File: src/rtl/master_epoch_sched.sv
// Epoch scheduler: streams operand and lagged v_gidx SRAM read addresses into
// master_top, then waits for its finish flag and reports done/error status.
module master_epoch_sched #(
  parameter int MAX_EPOCH = 256,
  parameter int EPOCH_BW  = 8,
  parameter int VG_LAG    = 3,
  parameter int TIMEOUT   = 1024
) (
  input  logic                clk,
  input  logic                rst,
  input  logic                start,
  input  logic                stall,
  input  logic                mst_finish,
  output logic                op_ren,
  output logic [EPOCH_BW-1:0] op_raddr,
  output logic                vg_ren,
  output logic [EPOCH_BW-1:0] vg_raddr,
  output logic                mst_enable,
  output logic                busy,
  output logic                done,
  output logic                sync_err,
  output logic                timeout_err
);
  localparam int IW = (VG_LAG > 0) ? $clog2(VG_LAG + 1) : 1;
  localparam int TW = $clog2(TIMEOUT + 1);
  localparam logic [EPOCH_BW-1:0] LAST = EPOCH_BW'(MAX_EPOCH - 1);
  localparam logic [IW-1:0]       LAG  = IW'(VG_LAG);
  localparam logic [TW-1:0]       TMAX = TW'(TIMEOUT - 1);

  typedef enum logic [2:0] {IDLE, RUN, DRAIN, WAIT_FIN, DONE} state_t;

  state_t              state_q;
  logic [EPOCH_BW-1:0] op_cnt_q, vg_cnt_q, op_raddr_q, vg_raddr_q;
  logic [IW-1:0]       issued_q;
  logic [TW-1:0]       tmo_q;
  logic                op_ren_q, vg_ren_q, mst_en_q, busy_q, done_q;
  logic                sync_err_q, timeout_err_q;

  // Outputs are registered and reflect the state entered at each edge; an
  // address register always shows the pending address, ren marks a real issue.
  always_ff @(posedge clk) begin
    if (rst) begin
      state_q       <= IDLE;
      op_cnt_q      <= '0;
      vg_cnt_q      <= '0;
      issued_q      <= '0;
      tmo_q         <= '0;
      op_raddr_q    <= '0;
      vg_raddr_q    <= '0;
      op_ren_q      <= 1'b0;
      vg_ren_q      <= 1'b0;
      mst_en_q      <= 1'b0;
      busy_q        <= 1'b0;
      done_q        <= 1'b0;
      sync_err_q    <= 1'b0;
      timeout_err_q <= 1'b0;
    end else begin
      op_ren_q <= 1'b0;
      vg_ren_q <= 1'b0;
      done_q   <= 1'b0;
      case (state_q)
        IDLE: if (start) begin
          state_q       <= RUN;
          op_cnt_q      <= '0;
          vg_cnt_q      <= '0;
          issued_q      <= '0;
          tmo_q         <= '0;
          sync_err_q    <= 1'b0;
          timeout_err_q <= 1'b0;
          busy_q        <= 1'b1;
          mst_en_q      <= 1'b1;
        end
        RUN: begin
          if (mst_finish) sync_err_q <= 1'b1;
          op_raddr_q <= op_cnt_q;
          vg_raddr_q <= vg_cnt_q;
          if (!stall) begin
            op_ren_q <= 1'b1;
            vg_ren_q <= 1'b1;
            // vg_cnt stays clamped at 0 until VG_LAG operands have gone out
            if (issued_q == LAG) vg_cnt_q <= vg_cnt_q + 1'b1;
            else                 issued_q <= issued_q + 1'b1;
            if (op_cnt_q == LAST) state_q <= (VG_LAG == 0) ? WAIT_FIN : DRAIN;
            else                  op_cnt_q <= op_cnt_q + 1'b1;
          end
        end
        DRAIN: begin
          if (mst_finish) sync_err_q <= 1'b1;
          op_raddr_q <= LAST;
          vg_raddr_q <= vg_cnt_q;
          if (!stall) begin
            op_ren_q <= 1'b1;
            vg_ren_q <= 1'b1;
            if (vg_cnt_q == LAST) state_q  <= WAIT_FIN;
            else                  vg_cnt_q <= vg_cnt_q + 1'b1;
          end
        end
        WAIT_FIN: begin
          if (mst_finish || tmo_q == TMAX) begin
            if (!mst_finish) timeout_err_q <= 1'b1;
            state_q  <= DONE;
            busy_q   <= 1'b0;
            mst_en_q <= 1'b0;
            done_q   <= 1'b1;
          end else begin
            tmo_q <= tmo_q + 1'b1;
          end
        end
        DONE:    state_q <= IDLE;
        default: state_q <= IDLE;
      endcase
    end
  end

  assign op_ren      = op_ren_q;
  assign op_raddr    = op_raddr_q;
  assign vg_ren      = vg_ren_q;
  assign vg_raddr    = vg_raddr_q;
  assign mst_enable  = mst_en_q;
  assign busy        = busy_q;
  assign done        = done_q;
  assign sync_err    = sync_err_q;
  assign timeout_err = timeout_err_q;
endmodule

File: config.mk
export PLATFORM = ihp-sg13g2
export DESIGN_NAME = master_epoch_sched
export DESIGN_NICKNAME = d
export VERILOG_FILES = /design/src/rtl/master_epoch_sched.sv
export SDC_FILE = /design/constraint.sdc
export NUM_CORES = 1
export LEC_CHECK = 0
export CELL_PAD_IN_SITES_DETAIL_PLACEMENT = 1
export CELL_PAD_IN_SITES_GLOBAL_PLACEMENT = 1
export CORE_ASPECT_RATIO = 1.5
export CORE_MARGIN = 17
export CORE_UTILIZATION = 50
export DETAILED_ROUTE_END_ITERATION = 8
export DONT_BUFFER_PORTS = 1
export PLACE_DENSITY = 0.9
export SLEW_MARGIN = 20
export SYNTH_ARGS = -nofsm -noshare
export SYNTH_HDL_FRONTEND = slang
export SYNTH_SLANG_ARGS = --single-unit
File: constraint.sdc
create_clock -name clk -period 2.6 [get_ports clk]
set_input_delay 0.26 -clock clk [delete_from_list [all_inputs] [get_ports clk]]
set_output_delay 0.26 -clock clk [all_outputs]
set_load 0.05 [all_outputs]
File: ihp-sg13g2_excerpts/config.mk
# Some lines of ihp-sg13g2/config.mk
# The design's config.mk overrides what is set with ?=.
export DONT_USE_CELLS += \
sg13g2_lgcp_1 \
sg13g2_sighold \
sg13g2_slgcp_1 \
sg13g2_dfrbp_2
export MIN_ROUTING_LAYER    ?= Metal2
export MAX_ROUTING_LAYER    ?= Metal5
File: ihp-sg13g2_excerpts/tech.lef
# Some lines of ihp-sg13g2/lef/sg13g2_tech.lef
LAYER Metal1
  TYPE ROUTING ;
  DIRECTION HORIZONTAL ;
  PITCH 0.42 ;
  WIDTH 0.16 ;
END Metal1
LAYER Metal2
  TYPE ROUTING ;
  DIRECTION VERTICAL ;
  PITCH 0.48 ;
  WIDTH 0.20 ;
END Metal2
LAYER Metal3
  TYPE ROUTING ;
  DIRECTION HORIZONTAL ;
  PITCH 0.42 ;
  WIDTH 0.20 ;
END Metal3
LAYER Metal4
  TYPE ROUTING ;
  DIRECTION VERTICAL ;
  PITCH 0.48 ;
  WIDTH 0.20 ;
END Metal4
LAYER Metal5
  TYPE ROUTING ;
  DIRECTION HORIZONTAL ;
  PITCH 0.42 ;
  WIDTH 0.20 ;
END Metal5
# Some lines of ihp-sg13g2/lef/sg13g2_stdcell.lef
SITE CoreSite
  CLASS CORE ;
  SIZE 0.48 BY 3.78 ;
END CoreSite
File: ihp-sg13g2_excerpts/setRC.tcl
# Some lines of ihp-sg13g2/setRC.tcl
# kohm/um and pF/um, for estimates until the routed wires are extracted.
set_layer_rc -layer Metal2 -resistance 2.53519E-03 -capacitance 1.69121E-04
set_layer_rc -layer Metal3 -resistance 1.54329E-03 -capacitance 1.82832E-04
set_layer_rc -layer Metal4 -resistance 6.31424E-04 -capacitance 1.66454E-04
set_layer_rc -layer Metal5 -resistance 6.84051E-04 -capacitance 8.57431E-05
set_wire_rc -signal -resistance 2.07259E-03 -capacitance 1.73072E-04
set_wire_rc -clock -resistance 2.48603E-03 -capacitance 1.44812E-04
File: ihp-sg13g2_excerpts/cells.lib
/* An excerpt, not the whole library; the values are those that the flow read. Cells: for some kinds
   of gate, the type with the most instances after synthesis. It also covers part of the worst setup
   path after layout. Delay tables are given for some arcs of that path. Where several tables fit an
   arc's edges, the slowest sets its delay; tables that set no delay on this path are left out.
   Further tables are examples, with their first few index points only. Other cells, attributes and
   tables are omitted. */
/* ihp-sg13g2/lib/sg13g2_stdcell_typ_1p20V_25C.lib */
library (sg13g2_stdcell_typ_1p20V_25C) {
  delay_model : table_lookup;
  capacitive_load_unit (1,pf);
  leakage_power_unit : "1pW";
  time_unit : "1ns";
  voltage_unit : "1V";
  nom_temperature : 25;
  nom_voltage : 1.2;
  operating_conditions (sg13g2_stdcell_typ_1p20V_25C) {
    process : 1;
    temperature : 25;
    voltage : 1.2;
  }
  power_lut_template (POWER_7x7ds1) {
    variable_1 : input_transition_time;
    variable_2 : total_output_net_capacitance;
  }
  lu_table_template (TIMING_DELAY_7x7ds1) {
    variable_1 : input_net_transition;
    variable_2 : total_output_net_capacitance;
  }
  power_lut_template (passive_POWER_7x1ds1) {
    variable_1 : input_transition_time;
  }
  cell (sg13g2_a21o_1) {
    area : 12.7008;
    pin (X) {
      direction : "output";
      function : "((A1*A2)+B1)";
      timing () {
        related_pin : "A2";
        timing_sense : positive_unate;
        timing_type : combinational;
        when : "!B1";
        cell_rise (TIMING_DELAY_7x7ds1) {
          index_1 ("0.0186, 0.0966, 0.174, 0.3294, 0.6408, 1.263, 2.5074");
          index_2 ("0.001, 0.0234, 0.039, 0.0648, 0.108, 0.18, 0.3");
          values ( \
            "0.0846909, 0.155278, 0.199183, 0.271057, 0.390935, 0.59023, 0.922085", \
            "0.117911, 0.188922, 0.232824, 0.304773, 0.424575, 0.62442, 0.95584", \
            "0.142171, 0.214277, 0.258252, 0.330322, 0.450171, 0.649512, 0.981379", \
            "0.17877, 0.252846, 0.296815, 0.3688, 0.488619, 0.687889, 1.01985", \
            "0.232075, 0.311295, 0.355585, 0.427341, 0.546953, 0.74658, 1.07855", \
            "0.304253, 0.394796, 0.439326, 0.510855, 0.629981, 0.829792, 1.16153", \
            "0.400099, 0.509819, 0.556676, 0.629451, 0.749362, 0.949057, 1.28164" \
          );
        }
      }
    }
    pin (A1) {
      direction : "input";
      capacitance : 0.00271758;
    }
    pin (A2) {
      direction : "input";
      capacitance : 0.00280734;
    }
    pin (B1) {
      direction : "input";
      capacitance : 0.00263163;
    }
  }
  cell (sg13g2_a21oi_1) {
    area : 9.072;
    cell_leakage_power : 114.477;
    pin (Y) {
      direction : "output";
      function : "!((A1*A2)+B1)";
      internal_power () {
        related_pin : "B1";
        rise_power (POWER_7x7ds1) {
          index_1 ("0.0186, 0.0966");
          index_2 ("0.001, 0.0234");
          values ( \
            "0.00220478, 0.00264468", \
            "0.00214634, 0.00240001" \
          );
        }
      }
    }
    pin (A1) {
      direction : "input";
      capacitance : 0.00301392;
    }
    pin (A2) {
      direction : "input";
      capacitance : 0.00304949;
    }
    pin (B1) {
      direction : "input";
      capacitance : 0.00287829;
    }
  }
  cell (sg13g2_dfrbpq_1) {
    area : 48.9888;
    cell_leakage_power : 510.516;
    pin (Q) {
      direction : "output";
      function : "IQ";
      timing () {
        related_pin : "CLK";
        timing_sense : non_unate;
        timing_type : rising_edge;
        cell_fall (TIMING_DELAY_7x7ds1) {
          index_1 ("0.0186, 0.0966, 0.174, 0.3294, 0.6408, 1.263, 2.5074");
          index_2 ("0.001, 0.0234, 0.039, 0.0648, 0.108, 0.18, 0.3");
          values ( \
            "0.154285, 0.209118, 0.243731, 0.300859, 0.396453, 0.555453, 0.820278", \
            "0.191894, 0.246853, 0.281603, 0.338701, 0.434144, 0.593605, 0.857955", \
            "0.217177, 0.272107, 0.306819, 0.363899, 0.459339, 0.618299, 0.883161", \
            "0.253708, 0.308658, 0.343414, 0.400468, 0.495945, 0.654813, 0.919667", \
            "0.304544, 0.359502, 0.394272, 0.451322, 0.546755, 0.705678, 0.97054", \
            "0.373717, 0.428682, 0.463415, 0.520528, 0.615938, 0.774976, 1.03977", \
            "0.460282, 0.51517, 0.549932, 0.607023, 0.702482, 0.861511, 1.12629" \
          );
        }
      }
    }
    pin (CLK) {
      direction : "input";
      capacitance : 0.00276968;
      internal_power () {
        rise_power (passive_POWER_7x1ds1) {
          index_1 ("0.0186, 0.0966, 0.174");
          values ( \
            "0.0110468, 0.0106605, 0.0106869" \
          );
        }
      }
    }
    pin (D) {
      direction : "input";
      capacitance : 0.00141962;
    }
    pin (RESET_B) {
      direction : "input";
      capacitance : 0.00508666;
    }
    ff (IQ,IQN) {
      clear : "RESET_B'";
      clocked_on : "CLK";
      next_state : "D";
    }
  }
  cell (sg13g2_nand2_1) {
    area : 7.2576;
    cell_leakage_power : 81.2456;
    pin (Y) {
      direction : "output";
      function : "!(A*B)";
    }
    pin (A) {
      direction : "input";
      capacitance : 0.00288593;
    }
    pin (B) {
      direction : "input";
      capacitance : 0.00297812;
    }
  }
  cell (sg13g2_nand3_1) {
    area : 9.072;
    pin (Y) {
      direction : "output";
      function : "!(A*B*C)";
      timing () {
        related_pin : "B";
        timing_sense : negative_unate;
        timing_type : combinational;
        cell_fall (TIMING_DELAY_7x7ds1) {
          index_1 ("0.0186, 0.0966, 0.174, 0.3294, 0.6408, 1.263, 2.5074");
          index_2 ("0.001, 0.0234, 0.039, 0.0648, 0.108, 0.18, 0.3");
          values ( \
            "0.0533148, 0.188643, 0.281644, 0.435409, 0.692412, 1.12095, 1.83511", \
            "0.0793009, 0.223065, 0.316535, 0.470481, 0.727995, 1.15692, 1.87092", \
            "0.0964369, 0.254611, 0.349713, 0.504202, 0.761771, 1.19054, 1.9057", \
            "0.119542, 0.308527, 0.411013, 0.569884, 0.82877, 1.25777, 1.97299", \
            "0.151558, 0.395689, 0.514605, 0.689952, 0.960926, 1.39386, 2.10871", \
            "0.19783, 0.52577, 0.675432, 0.886294, 1.19177, 1.65365, 2.38264", \
            "0.268195, 0.709684, 0.911292, 1.18024, 1.55747, 2.09096, 2.88425" \
          );
        }
      }
    }
    pin (A) {
      direction : "input";
      capacitance : 0.00287977;
    }
    pin (B) {
      direction : "input";
      capacitance : 0.00300949;
    }
    pin (C) {
      direction : "input";
      capacitance : 0.00297917;
    }
  }
}
Cells and area after synthesis, for the excerpt's cell types
{"lib_cell": "dfrbpq_1", "count": 53, "total_area_um2": 2596.4}
{"lib_cell": "a21oi_1", "count": 40, "total_area_um2": 362.9}
{"lib_cell": "nand2_1", "count": 39, "total_area_um2": 283.0}
{"lib_cell": "nand3_1", "count": 16, "total_area_um2": 145.2}
{"lib_cell": "a21o_1", "count": 6, "total_area_um2": 76.2}
{"lib_cell": "other types (25)", "count": 178, "total_area_um2": 1663.5}
{"lib_cell": "total", "count": 332, "total_area_um2": 5127.2}

Cell delays on the worst setup path of the routed design
With extracted wires. A load is pins plus wire; the timer also models wire resistance, so a delay can differ from the table's value at that load.
{"block": "layout_launch", "kind": "flip-flop to flip-flop", "launch_clock_arrival_ns": 0.2349}
{"lib_cell": "dfrbpq_1", "arc": "CLK->Q", "edges": "rise->fall", "wire_delay_in_ns": 0.0000, "input_transition_ns": 0.0488, "fanout": 8, "load_cap_pF": 0.0302, "cell_delay_ns": 0.2385}
{"lib_cell": "nor2_1", "arc": "A->Y", "edges": "fall->rise", "wire_delay_in_ns": 0.0005, "input_transition_ns": 0.0981, "fanout": 4, "load_cap_pF": 0.0170, "cell_delay_ns": 0.1650}
{"lib_cell": "nand4_1", "arc": "D->Y", "edges": "rise->fall", "wire_delay_in_ns": 0.0002, "input_transition_ns": 0.1574, "fanout": 5, "load_cap_pF": 0.0214, "cell_delay_ns": 0.2916}
{"lib_cell": "a221oi_1", "arc": "A1->Y", "edges": "fall->rise", "wire_delay_in_ns": 0.0002, "input_transition_ns": 0.2626, "fanout": 8, "load_cap_pF": 0.0417, "cell_delay_ns": 0.5468}
{"lib_cell": "a21o_1", "arc": "A2->X", "edges": "rise->rise", "wire_delay_in_ns": 0.0007, "input_transition_ns": 0.5666, "fanout": 1, "load_cap_pF": 0.0039, "cell_delay_ns": 0.2296}
{"lib_cell": "nand3_1", "arc": "B->Y", "edges": "rise->fall", "wire_delay_in_ns": 0.0000, "input_transition_ns": 0.0428, "fanout": 1, "load_cap_pF": 0.0025, "cell_delay_ns": 0.0708}
{"block": "layout_path_end", "t_arrival_ns": 1.7787, "required_ns": 2.7181, "slack_ns": 0.9394}

==> flow_summary_export.csv <==
group,metric,value,unit
clock_tree,htreeDepth,3,
routing,first_pass_iters,4,
routing,wl_per_cell,26.0,µm
critical_path,end_kind,"flop",
final_layout,area_delta_synth_final,8.56,%
floorplan,start_util,0.516,
yosys,synth_xor_area_frac,0.0113,
clock_tree,clock_sinks,53,
routing,via_per_inst,6.20,
critical_path,start_kind,"flop",
clock_tree,cts_buffers,9,
pwr,irDropWorstVdd,2.50,mV
floorplan,dieArea,18400,µm²
timing,slew_headroom,0.774,
clock_tree,worstSkewPairLatency,0.24,ns
floorplan,die_y,158,µm
placed_design,hpwl,7820,µm
yosys,syn_area,5130,µm²
global_routing,antenna_found_initial,0,
final_layout,final_cell_area,5570,µm²
pwr,p_switching,0.632,mW
critical_path,critPathMaxFanout,8,
routing,ant_nets,0,
yosys,synth_comb_area_leader,"simple AND/OR/NAND/NOR gates",
critical_path,slowest_stage,"a221oi_1",
timing,drv_slew,0,
yosys,synthSimpleGateAreaFrac,0.264,
critical_path,critical_path_required,2.72,ns
critical_path,cp.buffers_inverters,0,
yosys,synth_seq_cells,53,
critical_path,rr_startpoint,"state_q[2]",
yosys,ys.flop_type,"dfrbpq_1",
global_routing,grt_usage,0.0806,
critical_path,r2r_slack,0.94,ns
min_path,worstHoldStart,"rst",
pwr,comb_power_share,0.207,
floorplan,core_area,9930,µm²
yosys,synth_compound_area_frac,0.146,
global_routing,grt_max_degree,33,
timing,tightestPinTransition,0.567,ns
final_layout,layout-drive-gt1-share,0.0309,
min_path,hp-class,"in -> reg",
critical_path,critPathKind,"reg -> reg",
yosys,synthesis.instances,332,
critical_path,crit_chain,"nor2_1 > nand4_1 > a221oi_1 > a21o_1 > nand3_1",
pwr,p_clk_frac,0.144,
timing,setup_viol_count_final,0,
floorplan,dieWidth,117,µm
final_layout,fin_nets,392,
critical_path,cp.arrival,1.78,ns
routing,drt_wl_total,10100,µm
final_layout,final_cell_mix,"dfrbpq_1, tiehi, a21oi_1, nand2_1, nor2_1",
floorplan,ios,28,
placed_design,dp_slack,0.933,ns
global_routing,first_global_vias,2390,
clock_tree,cts_tree,"done",
routing,dr.first_iter.drc_count,274,
min_path,hold_end,"tmo_q[0]",
timing,rsz0062_at_grt,"false",
timing,drv_fanout,0,
routing,num_vias,2407,
pwr,p_per_area,383,nW/µm²
critical_path,r2r_end,"vg_cnt_q[4]",
timing,hold_viol,0,
timing,max_clock_freq,602,MHz
job,drv_cap,0,
pwr,power.share.sequential,0.649,
clock_tree,postCtsSetupBuffers,0,
status,status,"finished, final reports clean",
placed_design,placed_area,5420,µm²
global_routing,grt_pass1_wl,16200,µm
pwr,internal-power,1.50,mW
global_routing,grt_overflow,0,
floorplan,num_rows,32,
clock_tree,cts_buffer_depth,2,
yosys,yosysSeqAreaShare,0.506,
placed_design,gp_congestion,0.460,
clock_tree,path_clk_slew,0.05,ns
clock_tree,cts.repair.resized,0,
pwr,p_sw_frac,0.296,
placed_design,io_buffers,0,
timing,fin_skew,0.00475,ns
critical_path,slowest_delay,0.55,ns
yosys,syn_avg_cell_area,15.4,µm²
timing,fin_crit,1.66,ns
clock_tree,holdBufCountCts,0,
critical_path,reg2reg_depth,5,
yosys,synth_warnings,1,
critical_path,critPathTopFamily,"compound AO/OA/AOI/OAI gates",
min_path,hold_depth,1,
clock_tree,clockRootBuffer,"buf_4",
critical_path,crit_start,"state_q[2]",
yosys,synthMuxAreaShare,0.0177,
yosys,yosys.cell_types.count,30,
timing,setup_tns,0,ns
timing,setup_ws,0.939,ns
timing,period_share,0.639,
floorplan,tap_cells,0,
pwr,power.leakage,246,nW
final_layout,antenna_cells,0,
routing,post-route-drc-count,0,
[cell type report]
cell class / count / area (µm²)
Sequential cell: 53 / 2600
Clock inverter: 3 / 16.3
Timing Repair Buffer: 11 / 81.6
Fill cell: 713 / 4360
Tie cell: 53 / 385
Clock buffer: 9 / 131
Multi-Input combinational cell: 240 / 2250
Inverter: 19 / 103
[power groups by stage]
stage               Clock [mW]  Sequential [mW]  Combinational (mW)
finish                   0.307             1.38               0.442
global route             0.343             1.40               0.502
CTS                      0.317             1.39               0.443
detailed placement           0             1.41               0.440
global placement             0             1.40               0.424
floorplan                    0             1.37               0.359
[cells in the mapped netlist, types with 4 or more instances]
cell type | n | area [µm²]
a21o_1 | 6 | 76.2
a21oi_1 | 40 | 363
a22oi_1 | 7 | 75.9
and2_1 | 7 | 63.5
and4_1 | 6 | 87.1
buf_1 | 14 | 102
dfrbpq_1 | 53 | 2600
inv_1 | 19 | 103
mux2_1 | 5 | 90.7
nand2_1 | 39 | 283
nand2b_1 | 8 | 72.6
nand3_1 | 16 | 145
nand4_1 | 11 | 120
nor2_1 | 34 | 247
nor2b_1 | 7 | 63.5
nor3_1 | 11 | 99.8
nor4_1 | 4 | 43.5
o21ai_1 | 21 | 191
xnor2_1 | 4 | 58.1
[state kept, by name, summed over array words and instances, names as in the netlist, 2 cells and up]
signal    flops
tmo_q        11
issued_q      2
op_raddr      8
state_q       3
vg_raddr      8
vg_cnt_q      8
op_cnt_q      8
[per-stage QoR]
| step | total power, mW | instances | hold slack, ns | util |
|---|---|---|---|---|
| 2_1_floorplan | 1.72 | 384 | 0.258 | - |
| 3_3_place_gp | 1.83 | 376 | 0.275 | 0.546 |
| 3_5_place_dp | 1.85 | 376 | 0.273 | 0.546 |
| 4_1_cts | 2.15 | 388 | 0.0692 | 0.561 |
| 5_1_grt | 2.24 | 388 | 0.0523 | 0.561 |
| 6_report | 2.13 | 388 | 0.0723 | 0.561 |
[routing by layer]
layer | global-route usage | wire [µm] | share of wire | vias up
Metal1 | - | - | - | 1249
Metal2 | 0.257 | 6230 | 0.62 | 1096
Metal3 | 0.0901 | 3380 | 0.34 | 60
Metal4 | 0.00161 | 438 | 0.043 | 2
Metal5 | 0 | 32 | 0.0032 | -
[worst register-to-register path, stage by stage (launching register included)]
cell and delay (ns):
dfrbpq_1 0.24, nor2_1 0.17, nand4_1 0.29, a221oi_1 0.55
a21o_1 0.23, nand3_1 0.07
[cell families after synthesis]
group	Yosys count
XOR/XNOR	4
flip-flops	53
multiplexers	5
AND/OR/NAND/NOR	154
buffers and inverters	38
AO/OA/AOI/OAI	77
other	1
[worst max path at each step]
stage	end	depth (start not counted)
2_1_floorplan	state_q[0]	7
3_3_place_gp	vg_cnt_q[6]	5
3_5_place_dp	vg_cnt_q[4]	5
4_1_cts	vg_cnt_q[4]	5
5_1_grt	vg_cnt_q[4]	5
6_report	vg_cnt_q[4]	5
No activity file was read; power rests on OpenSTA's default activity.
